**src/rtl/ps2_mouse_init_ctrl.sv**
```systemverilog
// ps2_mouse_init_ctrl
// Brings up a PS/2 mouse (Reset 0xFF -> ACK 0xFA, BAT 0xAA, ID 0x00, then
// Enable Data Reporting 0xF4 -> ACK 0xFA) and then assembles the streamed
// bytes into 3-byte movement packets.
//
// Ports:
//   clk_sys, rst          system clock, asynchronous active-high reset
//   start                 one-cycle pulse, (re)starts initialisation from any state
//   tx_req/tx_byte        request to the host-to-device transmitter, byte held stable
//   tx_done/tx_ack_err    transmitter finished; ack_err = device did not line-ACK
//   rx_vld/rx_byte/rx_err byte from the PS/2 receiver, err = parity/stop error
//   pkt_vld/pkt_data      packet strobe, {Y, X, status}
//   init_done/init_fail   high in STREAM / FAIL
//   is_mouse              device answered ID 0x00
//   retry_cnt             failed attempts in the current init sequence
//   state_dbg             encoded FSM state
//
// Handshake: tx_req rises when a SEND state is entered and stays high with
// tx_byte stable until the cycle after tx_done; tx_done is only honoured while
// tx_req is high. rx_vld/tx_done/pkt_vld are single-cycle strobes with no
// back-pressure.
module ps2_mouse_init_ctrl #(
  parameter int unsigned TIMEOUT_CYC = 25_000_000,
  parameter int unsigned MAX_RETRY   = 3,
  parameter int unsigned PKT_GAP_CYC = 1_000_000
) (
  input  logic        clk_sys,
  input  logic        rst,
  input  logic        start,
  output logic        tx_req,
  output logic [7:0]  tx_byte,
  input  logic        tx_done,
  input  logic        tx_ack_err,
  input  logic        rx_vld,
  input  logic [7:0]  rx_byte,
  input  logic        rx_err,
  output logic        pkt_vld,
  output logic [23:0] pkt_data,
  output logic        init_done,
  output logic        is_mouse,
  output logic        init_fail,
  output logic [1:0]  retry_cnt,
  output logic [3:0]  state_dbg
);

  localparam logic [3:0] S_IDLE         = 4'd0;
  localparam logic [3:0] S_SEND_RST     = 4'd1;
  localparam logic [3:0] S_WAIT_ACK_RST = 4'd2;
  localparam logic [3:0] S_WAIT_BAT     = 4'd3;
  localparam logic [3:0] S_WAIT_ID      = 4'd4;
  localparam logic [3:0] S_SEND_EN      = 4'd5;
  localparam logic [3:0] S_WAIT_ACK_EN  = 4'd6;
  localparam logic [3:0] S_RETRY        = 4'd7;
  localparam logic [3:0] S_FAIL         = 4'd8;
  localparam logic [3:0] S_STREAM       = 4'd9;

  localparam int unsigned TO_W  = $clog2(TIMEOUT_CYC + 1);
  localparam int unsigned GAP_W = $clog2(PKT_GAP_CYC + 1);
  localparam logic [TO_W-1:0]  TO_LAST  = TO_W'(TIMEOUT_CYC - 1);
  localparam logic [TO_W-1:0]  TO_MAX   = TO_W'(TIMEOUT_CYC);
  localparam logic [GAP_W-1:0] GAP_LAST = GAP_W'(PKT_GAP_CYC - 1);
  localparam logic [GAP_W-1:0] GAP_MAX  = GAP_W'(PKT_GAP_CYC);
  localparam logic [1:0]       RETRY_LAST = 2'(MAX_RETRY - 1);

  logic [3:0]       state_q, state_d;
  logic [1:0]       retry_q, retry_d;
  logic             is_mouse_q, is_mouse_d;
  logic             tx_req_q, tx_req_d;
  logic [7:0]       tx_byte_q, tx_byte_d;
  logic [TO_W-1:0]  to_cnt_q, to_cnt_d;
  logic [GAP_W-1:0] gap_cnt_q, gap_cnt_d;
  logic [1:0]       idx_q, idx_d;
  logic [15:0]      asm_q, asm_d;
  logic [23:0]      pkt_data_q, pkt_data_d;
  logic             pkt_vld_q, pkt_vld_d;

  logic in_wait, timeout, gap_hit, tx_fin, rx_ok;

  assign in_wait = (state_q == S_WAIT_ACK_RST) || (state_q == S_WAIT_BAT) ||
                   (state_q == S_WAIT_ID) || (state_q == S_WAIT_ACK_EN);
  // The last idle cycle of the window is the one where the count reaches TIMEOUT_CYC-1.
  assign timeout = in_wait && !rx_vld && (to_cnt_q >= TO_LAST);
  assign gap_hit = (state_q == S_STREAM) && (idx_q != 2'd0) && !rx_vld && (gap_cnt_q >= GAP_LAST);
  // A tx_done while tx_req is low belongs to an aborted transfer and is ignored.
  assign tx_fin  = tx_req_q && tx_done;
  assign rx_ok   = rx_vld && !rx_err;

  always_comb begin
    state_d    = state_q;
    retry_d    = retry_q;
    is_mouse_d = is_mouse_q;
    idx_d      = idx_q;
    asm_d      = asm_q;
    pkt_data_d = pkt_data_q;
    pkt_vld_d  = 1'b0;
    tx_byte_d  = tx_byte_q;

    if (start) begin
      state_d    = S_SEND_RST;
      retry_d    = 2'd0;
      is_mouse_d = 1'b0;
      idx_d      = 2'd0;
    end else begin
      case (state_q)
        S_IDLE: ;
        S_SEND_RST, S_SEND_EN: begin
          if (tx_fin) begin
            if (tx_ack_err)                state_d = S_RETRY;
            else if (state_q == S_SEND_RST) state_d = S_WAIT_ACK_RST;
            else                           state_d = S_WAIT_ACK_EN;
          end
        end
        S_WAIT_ACK_RST: begin
          if (rx_vld)       state_d = (rx_ok && rx_byte == 8'hFA) ? S_WAIT_BAT : S_RETRY;
          else if (timeout) state_d = S_RETRY;
        end
        S_WAIT_BAT: begin
          if (rx_vld)       state_d = (rx_ok && rx_byte == 8'hAA) ? S_WAIT_ID : S_RETRY;
          else if (timeout) state_d = S_RETRY;
        end
        S_WAIT_ID: begin
          if (rx_vld) begin
            if (rx_err) begin
              state_d = S_RETRY;
            end else if (rx_byte == 8'h00) begin
              is_mouse_d = 1'b1;
              state_d    = S_SEND_EN;
            end else begin
              // A non-mouse device will not change its answer; retrying is pointless.
              is_mouse_d = 1'b0;
              state_d    = S_FAIL;
            end
          end else if (timeout) begin
            state_d = S_RETRY;
          end
        end
        S_WAIT_ACK_EN: begin
          if (rx_vld) begin
            state_d = (rx_ok && rx_byte == 8'hFA) ? S_STREAM : S_RETRY;
            idx_d   = 2'd0;
          end else if (timeout) begin
            state_d = S_RETRY;
          end
        end
        S_RETRY: begin
          if (retry_q == RETRY_LAST) begin
            state_d = S_FAIL;
          end else begin
            retry_d = retry_q + 2'd1;
            state_d = S_SEND_RST;
          end
        end
        S_FAIL: ;
        S_STREAM: begin
          if (rx_vld) begin
            if (rx_err) begin
              idx_d = 2'd0;
            end else begin
              case (idx_q)
                2'd0: begin
                  // Status byte always has bit3 set; anything else is a misaligned byte.
                  if (rx_byte[3]) begin
                    asm_d[7:0] = rx_byte;
                    idx_d      = 2'd1;
                  end
                end
                2'd1: begin
                  asm_d[15:8] = rx_byte;
                  idx_d       = 2'd2;
                end
                2'd2: begin
                  pkt_data_d = {rx_byte, asm_q};
                  pkt_vld_d  = 1'b1;
                  idx_d      = 2'd0;
                end
                default: idx_d = 2'd0;
              endcase
            end
          end else if (gap_hit) begin
            idx_d = 2'd0;
          end
        end
        default: state_d = S_IDLE;
      endcase
    end

    // Request follows the SEND states; start forces one low cycle so the
    // transmitter sees the abort before the new Reset command.
    tx_req_d = !start && ((state_d == S_SEND_RST) || (state_d == S_SEND_EN));
    if (tx_req_d) tx_byte_d = (state_d == S_SEND_EN) ? 8'hF4 : 8'hFF;

    if (!in_wait || (state_d != state_q)) to_cnt_d = '0;
    else if (to_cnt_q != TO_MAX)          to_cnt_d = to_cnt_q + 1'b1;
    else                                  to_cnt_d = to_cnt_q;

    if ((state_q != S_STREAM) || (idx_q == 2'd0) || rx_vld || start) gap_cnt_d = '0;
    else if (gap_cnt_q != GAP_MAX) gap_cnt_d = gap_cnt_q + 1'b1;
    else                           gap_cnt_d = gap_cnt_q;
  end

  always_ff @(posedge clk_sys or posedge rst) begin
    if (rst) begin
      state_q    <= S_IDLE;
      retry_q    <= 2'd0;
      is_mouse_q <= 1'b0;
      tx_req_q   <= 1'b0;
      tx_byte_q  <= 8'h00;
      to_cnt_q   <= '0;
      gap_cnt_q  <= '0;
      idx_q      <= 2'd0;
      asm_q      <= 16'h0;
      pkt_data_q <= 24'h0;
      pkt_vld_q  <= 1'b0;
    end else begin
      state_q    <= state_d;
      retry_q    <= retry_d;
      is_mouse_q <= is_mouse_d;
      tx_req_q   <= tx_req_d;
      tx_byte_q  <= tx_byte_d;
      to_cnt_q   <= to_cnt_d;
      gap_cnt_q  <= gap_cnt_d;
      idx_q      <= idx_d;
      asm_q      <= asm_d;
      pkt_data_q <= pkt_data_d;
      pkt_vld_q  <= pkt_vld_d;
    end
  end

  assign tx_req    = tx_req_q;
  assign tx_byte   = tx_byte_q;
  assign pkt_vld   = pkt_vld_q;
  assign pkt_data  = pkt_data_q;
  assign init_done = (state_q == S_STREAM);
  assign init_fail = (state_q == S_FAIL);
  assign is_mouse  = is_mouse_q;
  assign retry_cnt = retry_q;
  assign state_dbg = state_q;

endmodule

```
**config.mk**
```make
export PLATFORM = asap7
export DESIGN_NAME = ps2_mouse_init_ctrl
export DESIGN_NICKNAME = d
export VERILOG_FILES = /design/src/rtl/ps2_mouse_init_ctrl.sv
export SDC_FILE = /design/constraint.sdc
export NUM_CORES = 1
export LEC_CHECK = 0
export CORE_ASPECT_RATIO = 2
export CORE_MARGIN = 2
export CORE_UTILIZATION = 44
export CORNER = BC
export CTS_BUF_LIST = BUFx4_ASAP7_75t_R BUFx8_ASAP7_75t_R BUFx16f_ASAP7_75t_R
export DETAILED_ROUTE_END_ITERATION = 8
export DONT_BUFFER_PORTS = 1
export SYNTH_ARGS = -nofsm -noshare
export SYNTH_HDL_FRONTEND = slang
export SYNTH_SLANG_ARGS = --single-unit
```
**constraint.sdc**
```tcl
# times in ps, capacitances in fF
create_clock -name clk_sys -period 330 [get_ports clk_sys]
set_input_delay 33 -clock clk_sys [delete_from_list [all_inputs] [get_ports clk_sys]]
set_output_delay 33 -clock clk_sys [all_outputs]
set_load 3 [all_outputs]
```
==> results of run 1 <==
cell usage in the layout, fill, tap and decap left out, drive strengths merged, types with 7 or more instances in the layout:
master,count
DFFASRHQN,98
TIEHI,98
NAND2,62
INV,56
OA21,45
BUF,39
AND3,35
OR2,21
AND4,21
OR4,19
AND2,18
OR3,18
AO21,15
OAI21,12
XOR2,12
NOR2,12
OR5,7
final cells by class:
class / count / area (um2)
clock inverter: 5 / 0.365
clock buffer: 11 / 1.12
tie: 98 / 4.29
fill: 854 / 80.6
multi-input combinational: 326 / 33.1
sequential: 98 / 37.1
timing repair buffer: 28 / 2.23
tap: 134 / 3.91
inverter: 51 / 2.26
per-stage QoR:
stage	std cells	hold slack, ps	setup WS (ps)	area, um2
after floorplan	599	37.5	46.7	78.8
after global placement	712	32.3	40.0	81.3
after detailed placement	712	32.2	36.6	81.3
after CTS	746	0.204	31.9	84.1
after global routing	751	2.51	24.0	84.5
final	751	4.96	30.6	84.5
where the power goes:
part	switching [mW]	total (mW)	internal, mW
Clock	0.149	0.236	0.0870
Combinational	0.0854	0.126	0.0402
Sequential	0.00995	0.305	0.295
worst max-delay path, stage by stage (launching register included):
cell	delay (ps)
DFFASRHQNx1	57
OR5x2	48
OR4x2	43
OR4x2	41
OR3x2	29
OR2x2	19
XOR2x2	24
AND3x2	20
logic make-up after synthesis:
family          after synthesis  synth area share [%]
compound gates               90                  13.3
xor+xnor                     15                  3.23
buf+inv                      77                  5.63
flops                        98                  49.8
other cells                   1                0.0587
simple gates                221                  28.0
state kept, by name, summed over array words and instances (netlist names):
| signal | count |
|---|---|
| to_cnt_q | 25 |
| pkt_data | 24 |
| gap_cnt_q | 20 |
| asm_q | 16 |
| state_dbg | 4 |
| idx_q | 2 |
| retry_cnt | 2 |
| tx_byte | 2 |
| is_mouse | 1 |
| pkt_vld | 1 |
| tx_req | 1 |
routing by layer:
metal	track usage, %	wire [um]
M2	12.1	520
M6	0	0
M5	1.61	35
M4	2.20	135
M3	14.4	868
M7	0	0
worst max path at each step:
stage | slack [ps] | cells past startpoint | start | to
floorplan | 47 | 7 | to_cnt_q[0]$_DFF_PP0_ | to_cnt_q[14]$_DFF_PP0_
detailed placement | 37 | 7 | to_cnt_q[0]$_DFF_PP0_ | to_cnt_q[24]$_DFF_PP0_
global placement | 40 | 7 | to_cnt_q[0]$_DFF_PP0_ | to_cnt_q[24]$_DFF_PP0_
global route | 24 | 7 | to_cnt_q[0]$_DFF_PP0_ | to_cnt_q[24]$_DFF_PP0_
CTS | 32 | 7 | to_cnt_q[0]$_DFF_PP0_ | to_cnt_q[14]$_DFF_PP0_
finish | 31 | 7 | to_cnt_q[0]$_DFF_PP0_ | to_cnt_q[14]$_DFF_PP0_
==> reports/qor.yml, run 1 <==
yosys-top-cells-area: "DFFASRHQNx1 50%, NAND2x1 7.3%, OA21x2 6.2%"
post-route-period-util_pct: 90.7
hp-start: "start"
die_y_um: 22.4
start_util_pct: 45.1
drt_iter0_drc: 82
drc: 0
hold_buffers: 18
drive_gt1_share_pct: 27.4
rows: 67
regToRegEndpoint: "to_cnt_q[14]$_DFF_PP0_"
synthArstFlopShare_pct: 100
vias: 4987
gp_congestion: 0.565
worstPathMaxFanout: 8
fin_util_pct: 51.2
synth_cells: 502
drv.max_cap_violation_count: 0
reg2regPathDepth: 7
ys_types: 39
final_nets: 627
setup_viol: 0
drtPass1Iterations: 4
synth_largest_area_cell: "DFFASRHQNx1"
cts_setup_buffers: 0
crit_required_ps: 365
wl_per_cell_um: 2.08
max-clock-path-buffers: 2
rrSetupSlack_ps: 31
fmax_mhz: 3340
crit_type: "register to register"
grt_max_degree: 76
rr_startpoint: "to_cnt_q[0]$_DFF_PP0_"
rsz0062_at_grt: "no"
routed_via_density: 6.64
finalPower_uw: 667
hp-class: "input port to register"
die_w_um: 13.2
clk_pin_slew_ps: 22
syn_area_um2: 74.5
crit_arrival_ps: 334
synthTopCellsByCount: "98 x DFFASRHQNx1, 62 x NAND2x1, 50 x INVx1, 45 x OA21x2, 33 x AND3x1"
ir_worst_vdd_mv: 2.67
fin_skew_ps: 4.05
seq_area_frac_synth_pct: 49.8
slew_violations: 0
cts_num_sinks: 98
holdPathStages: 2
core_um2: 165
numCtsBuffers: 9
clock_latency_ps: 50
ant_nets: 0
hold_violations: 0
tightest_slew_ps: 135
track_usage_pct: 6.31
synth-seq-cells: 98
overflow: 0
p_leak_nw: 40.4
ys_warn_count: 1
slew_headroom_pct: 57.9
powerDensity_nw_per_um2: 7890
synth_most_common_cell: "DFFASRHQNx1"
root_buffer: "BUFx4"
wl_um: 1560
tns_ps: 0
dp_hpwl_um: 1100
cp-end-kind: "register"
synth_top_area_share_pct: 49.8
io_pins: 58
cts-resized-gates: 0
holdPathEnd: "retry_cnt[0]$_DFFE_PP0P_"
grt_pass1_vias: 4536
antenna_cells: 0
cts_tree: "done"
syn_area_per_cell_um2: 0.148
die_area_um2: 296
grt_pass1_wl_um: 2410
io_buffers: 0
status: "complete, no violations"
synth_flop_cell: "DFFASRHQNx1"
finalCriticalPeriod_ps: 299
worst_setup_path_start_kind: "register"
syn_to_final_growth_pct: 13.3
cts_max_level: 3
No activity file was read; power rests on OpenSTA's default activity.
==> inputs of run 2 (changes only) <==
--- a/config.mk
+++ b/config.mk
@@ -5,13 +5,15 @@
 export SDC_FILE = /design/constraint.sdc
 export NUM_CORES = 1
 export LEC_CHECK = 0
-export CORE_ASPECT_RATIO = 2
+export CELL_PAD_IN_SITES_DETAIL_PLACEMENT = 0
+export CELL_PAD_IN_SITES_GLOBAL_PLACEMENT = 1
 export CORE_MARGIN = 2
 export CORE_UTILIZATION = 44
 export CORNER = BC
 export CTS_BUF_LIST = BUFx4_ASAP7_75t_R BUFx8_ASAP7_75t_R BUFx16f_ASAP7_75t_R
 export DETAILED_ROUTE_END_ITERATION = 8
 export DONT_BUFFER_PORTS = 1
+export PLACE_DENSITY = 0.81
 export SYNTH_ARGS = -nofsm -noshare
 export SYNTH_HDL_FRONTEND = slang
 export SYNTH_SLANG_ARGS = --single-unit
==> run 2 against run 1 <==
Effect of this change: clock skew is 0.16 ps higher; critical path type unchanged; global-route usage is 0.12 points lower; first-iteration DRC count is 41% higher; non-clock buffer count is 8 higher; design area is 0.47% higher; clock power is 14% higher; largest cell class unchanged; fmax is 0.39% higher; setup slack better by 1.2 ps; final cell count is 4.3% lower; largest power group unchanged; flip-flop and latch count stayed put; power is 5.2% higher; critical path depth stayed put.
==> reports/qor.yml, run 2 (synthesis results as in run 1) <==
slew_violations: 0  # unchanged
vias: 5003  # +0.32%
rr_startpoint: "to_cnt_q[0]$_DFF_PP0_"
die_w_um: 17.0  # +29%
drtPass1Iterations: 4  # unchanged
reg2regPathDepth: 7  # unchanged
drv.max_cap_violation_count: 0  # unchanged
rows: 47  # -30%
die_area_um2: 290  # -2.1%
finalCriticalPeriod_ps: 298  # -1.16 ps
dp_cells: 676  # -5.1%
swShare_pct: 38.1  # +1.5 points
wl_um: 1460  # -6.2%
io_buffers: 0  # unchanged
track_usage_pct: 6.19  # -0.12 points
hold_violations: 0  # unchanged
clockPowerShare_pct: 38.5  # +3.2 points
wl_per_cell_um: 2.03  # -2.0%
die_y_um: 17.0  # -24%
cts-resized-gates: 0  # unchanged
grt_pass1_vias: 4399  # -3.0%
drc: 0  # unchanged
cp_common_cell: "OR4x2"
ant_nets: 0  # unchanged
dp_hpwl_um: 1040  # -5.9%
seqPwrFrac_pct: 43.6  # -2.2 points
finalPower_uw: 702  # +5.2%
rrSetupSlack_ps: 32  # about the same
crit_required_ps: 367  # +2 ps
overflow: 0  # unchanged
numCtsBuffers: 9  # unchanged
max-clock-path-buffers: 2  # unchanged
grt_pass1_wl_um: 2290  # -4.7%
cp_num_cells: 7  # unchanged
drive_gt1_share_pct: 28.3  # +0.93 points
clk_pin_slew_ps: 23  # about the same
worst_slack_ps: 31.7  # +1.16 ps
grt_max_degree: 49  # -36%
rsz0062_at_grt: "no"
cts_tree: "done"
final_nets: 635  # +1.3%
cts_max_level: 3  # unchanged
io_pins: 58  # unchanged
cp_num_buf_inv: 0  # unchanged
place_ws_ps: 37.3  # +0.652 ps
power.internal_uw: 434  # +2.8%
p_leak_nw: 41.5  # +2.8%
critPathLaunch: "to_cnt_q[0]$_DFF_PP0_"
root_buffer: "BUFx4"
start_util_pct: 45.3  # +0.17 points
fmax_mhz: 3350  # +0.39%
path_cells: "OR5x2, OR4x2, OR4x2, OR3x2, OR2x2, XOR2x2, AND3x2"
ir_worst_vdd_mv: 2.27  # -15%
slew_headroom_pct: 49.7  # -8.3 points
fin_skew_ps: 4.20  # +0.157 ps
hp-class: "input port to asynchronous set/reset pin"
worst_setup_path_start_kind: "register"
clock_latency_ps: 51  # about the same
setup_viol: 0  # unchanged
routed_via_density: 6.96  # +4.8%
cts_num_sinks: 98  # unchanged
status: "complete, no violations"
max_stage_delay_ps: 57  # about the same
p_comb_share_pct: 18.0  # -0.8 points
crit_end: "to_cnt_q[14]$_DFF_PP0_"
regToRegEndpoint: "to_cnt_q[14]$_DFF_PP0_"
crit_type: "register to register"
powerDensity_nw_per_um2: 8270  # +4.7%
cp-end-kind: "register"
crit_arrival_ps: 335  # about the same
cp_slowest_cell: "DFFASRHQNx1"
largest_reg_flops: 25  # unchanged
syn_to_final_growth_pct: 13.8
worstPathMaxFanout: 8  # unchanged
tightest_slew_ps: 161  # +26.4 ps
path_delay_family: "simple AND/OR/NAND/NOR gates"
final_cell_mix: "98 x DFFASRHQNx1, 98 x TIEHIx1, 62 x NAND2x1, 49 x INVx1, 45 x OA21x2"
fin_cells: 719  # -4.3%
core_um2: 164  # -0.38%
tns_ps: 0  # unchanged
post-route-period-util_pct: 90.4  # -0.35 points
power.switching_uw: 267  # +9.5%
drt_iter0_drc: 116  # +41%
largest_register: "to_cnt_q"
antenna_cells: 0  # unchanged
gp_congestion: 0.561  # -0.76%
-- run 2: cell count changes in the layout (fill, tap and decap cells not counted), moves of 2 or more --
cell	previous run	this run
BUFx4	11	9
CKINVDCx6p67	0	2
BUFx2	23	27
INVx2	4	2
BUFx3	3	7
INVx5	0	2
-- run 2: worst min-delay path by stage --
stage	cells after the start	startpoint	slack (ps)	endpoint
after floorplan	1	asm_q[3]$_DFFE_PP0P_	38	asm_q[3]$_DFFE_PP0P_
after global placement	1	start	30	state_dbg[3]$_DFF_PP0_
after detailed placement	1	start	30	state_dbg[3]$_DFF_PP0_
after CTS	2	start	0.3	retry_cnt[0]$_DFFE_PP0P_
after global routing	3	start	2	state_dbg[1]$_DFF_PP0_
final	1	rst	0.4	pkt_data[3]$_DFFE_PP0P_
-- run 2: per-stage QoR --
| stage | utilization [%] | cell area (um2) | hold slack, ps |
|---|---|---|---|
| global route | 51.6 | 84.9 | 2.42 |
| CTS | 51.6 | 84.8 | 0.259 |
| floorplan | - | 78.8 | 37.5 |
| global placement | 48.9 | 80.5 | 30.1 |
| detailed placement | 48.9 | 80.5 | 30.1 |
| finish | 51.6 | 84.9 | 0.437 |
-- run 2: area by class of cell --
| class | instances | area, um2 |
|---|---|---|
| clock buffers | 10 | 1.09 |
| clock inverters | 6 | 1.31 |
| fillers | 809 | 79.6 |
| inverters | 51 | 2.26 |
| multi-input cells | 326 | 33.1 |
| flip-flops and latches | 98 | 37.1 |
| well taps | 94 | 2.74 |
| tie cells | 98 | 4.29 |
| repair buffers | 36 | 2.87 |
-- run 2: per-layer routing --
layer / vias to the layer above / wire length [um] / global-route usage, %
M4: 40 / 179 / 2.63
M6: 0 / 0 / 0
M3: 279 / 668 / 11.1
M5: 0 / 44 / 1.85
M2: 2832 / 571 / 14.8
M1: 1852 / - / -
M7: - / 0 / 0
-- run 2: repair_timing --
action                                  4_1_cts  5_1_grt
hold endpoints to repair                     28        2
hold buffers                                 26        1
setup buffers                                 0        0
endpoints found under the setup margin        0        0
-- run 2: power groups by stage --
stage                     logic [mW]  clock network (mW)  registers (mW)
after floorplan                0.116                   0           0.312
after global placement         0.117                   0           0.315
after detailed placement       0.118                   0           0.315
after CTS                      0.126               0.272           0.306
after global routing           0.133               0.286           0.306
final                          0.126               0.270           0.306
==> inputs of run 3 (changes only) <==
--- a/config.mk
+++ b/config.mk
@@ -8,12 +8,12 @@
 export CELL_PAD_IN_SITES_DETAIL_PLACEMENT = 0
 export CELL_PAD_IN_SITES_GLOBAL_PLACEMENT = 1
 export CORE_MARGIN = 2
-export CORE_UTILIZATION = 44
+export CORE_UTILIZATION = 52
 export CORNER = BC
 export CTS_BUF_LIST = BUFx4_ASAP7_75t_R BUFx8_ASAP7_75t_R BUFx16f_ASAP7_75t_R
 export DETAILED_ROUTE_END_ITERATION = 8
 export DONT_BUFFER_PORTS = 1
-export PLACE_DENSITY = 0.81
+export PLACE_DENSITY = 0.91
 export SYNTH_ARGS = -nofsm -noshare
 export SYNTH_HDL_FRONTEND = slang
 export SYNTH_SLANG_ARGS = --single-unit
==> run 3 against run 2 <==
Effect of this change: combinational power about the same; die area decreased by 12%; sequential share of layout area up 0.43 points; via count is essentially flat; sequential power hardly changed; fmax down 0.45%; wire length fell by 4.4%; worst hold slack better by 4.8 ps; register-to-register slack is essentially flat; setup slack lost 1.3 ps; clock power is essentially flat; clock-buffer cell count stayed put; critical path type unchanged.
==> reports/qor.yml, run 3 (synthesis results as in run 1) <==
status: "complete, no violations"
finalPower_uw: 696  # -0.84%
clock_latency_ps: 51  # about the same
wl_per_cell_um: 1.98  # -2.8%
crit_required_ps: 366  # about the same
ir_worst_vdd_mv: 3.43  # +51%
wl_m4_um: 173  # -3.4%
hp-class: "input port to register"
io_buffers: 0  # unchanged
cp-end-kind: "register"
worstPathMaxFanout: 8  # unchanged
drt_iter0_drc: 110  # -5.2%
worst_setup_path_start_kind: "register"
regArea_um2: 37.1  # unchanged
clk_pin_slew_ps: 23  # about the same
die_w_um: 16.0  # -6.1%
rows: 43  # -8.5%
hold_violations: 0  # unchanged
core_um2: 138  # -16%
cts_tree: "done"
rrSetupSlack_ps: 30  # about the same
cts_num_sinks: 98  # unchanged
grt_pass1_vias: 4426  # +0.61%
max-clock-path-buffers: 2  # unchanged
dp_hpwl_um: 977  # -5.7%
final_cell_mix: "98 x DFFASRHQNx1, 98 x TIEHIx1, 62 x NAND2x1, 49 x INVx1, 45 x OA21x2"
overflow: 0  # unchanged
fin_util_pct: 60.9  # +9.3 points
drive_gt1_share_pct: 27.9  # -0.46 points
p_leak_nw: 41.2  # -0.89%
wl_um: 1400  # -4.4%
io_pins: 58  # unchanged
numCtsBuffers: 9  # unchanged
slew_headroom_pct: 49.4  # -0.23 points
largest_register: "to_cnt_q"
fin_skew_ps: 4.40  # +0.201 ps
track_usage_pct: 6.60  # +0.41 points
vias: 5002  # -0.020%
grt_pass1_wl_um: 2240  # -2.4%
grt_max_degree: 99  # +100%
ant_nets: 0  # unchanged
syn_to_final_growth_pct: 12.7
multi_input_area_um2: 33.1  # unchanged
crit_type: "register to register"
wl_m3_um: 653  # -2.2%
root_buffer: "BUFx4"
powerDensity_nw_per_um2: 8280  # +0.14%
drtPass1Iterations: 5  # +1
drt-m2-wl_um: 525  # -8.1%
start_util_pct: 54.0  # +8.7 points
die_y_um: 16.0  # -6.1%
final_nets: 631  # -0.63%
nFillCells: 717  # -11%
largest_reg_flops: 25  # unchanged
tightest_slew_ps: 162  # +0.728 ps
post-route-period-util_pct: 90.8  # +0.41 points
antenna_cells: 0  # unchanged
fmax_mhz: 3340  # -0.45%
cts-resized-gates: 0  # unchanged
slew_violations: 0  # unchanged
setup_viol: 0  # unchanged
cts_max_level: 3  # unchanged
rsz0062_at_grt: "no"
tns_ps: 0  # unchanged
drc: 0  # unchanged
die_area_um2: 255  # -12%
crit_arrival_ps: 336  # about the same
routed_via_density: 7.07  # +1.7%
drv.max_cap_violation_count: 0  # unchanged
finalCriticalPeriod_ps: 300  # +1.34 ps
worst_slack_ps: 30.4  # -1.34 ps
place_ws_ps: 37.9  # +0.589 ps
gp_congestion: 0.565  # +0.73%
==> run 3: routing by layer <==
layer	share of wire, %	up-vias	GRT usage [%]
M1	-	1844	-
M2	38	2784	15.3
M3	47	330	12.2
M4	12	44	2.75
M5	3.3	0	2.23
M6	0	0	0
M7	0	-	0
==> run 3: final timing paths <==
| kind | from | endpoint | cells after the start |
|---|---|---|---|
| worst max-delay path | to_cnt_q[0]$_DFF_PP0_ | to_cnt_q[14]$_DFF_PP0_ | 7 |
| worst min-delay path | start | state_dbg[1]$_DFF_PP0_ | 3 |
| worst max register to register | to_cnt_q[0]$_DFF_PP0_ | to_cnt_q[14]$_DFF_PP0_ | 7 |
| worst min register to register | asm_q[3]$_DFFE_PP0P_ | asm_q[3]$_DFFE_PP0P_ | 1 |
| max in group asynchronous | rst | is_mouse$_DFFE_PP0P_ | 3 |
| min in group asynchronous | rst | pkt_data[3]$_DFFE_PP0P_ | 3 |
==> run 3: layout make-up <==
cell class	instances	area share [%]
inverters	51	2.69
flip-flops and latches	98	44.2
clock inverters	6	1.27
multi-input cells	326	39.4
repair buffers	32	3.00
well taps	86	2.98
clock buffers	10	1.30
tie cells	98	5.10
==> run 3: critical path, cell delays in order (launching register included) <==
cell and delay (ps):
DFFASRHQNx1 57, OR5x2 48, OR4x2 44, OR4x2 42, OR3x2 30, OR2x2 19, XOR2x2 24, AND3x2 20
==> run 3: repair_timing <==
action                                 4_1_cts  5_1_grt
hold buffers                                27        0
setup buffers                                0        0
endpoints found under the hold margin       33        0
==> run 3: where the power goes <==
part	switching, mW	internal, mW
Sequential	0.0101	0.295
Combinational	0.0831	0.0400
Clock	0.170	0.0968
Total	0.263	0.432
==> run 3: metrics by stage <==
| step | std cells | cell area, um2 | hold WS, ps |
|---|---|---|---|
| 4_1_cts | 707 | 84.0 | 3.81 |
| 2_1_floorplan | 599 | 78.8 | 37.5 |
| 6_report | 707 | 84.0 | 5.24 |
| 3_3_place_gp | 664 | 79.9 | 29.9 |
| 5_1_grt | 707 | 84.0 | 2.33 |
| 3_5_place_dp | 664 | 79.9 | 30.0 |
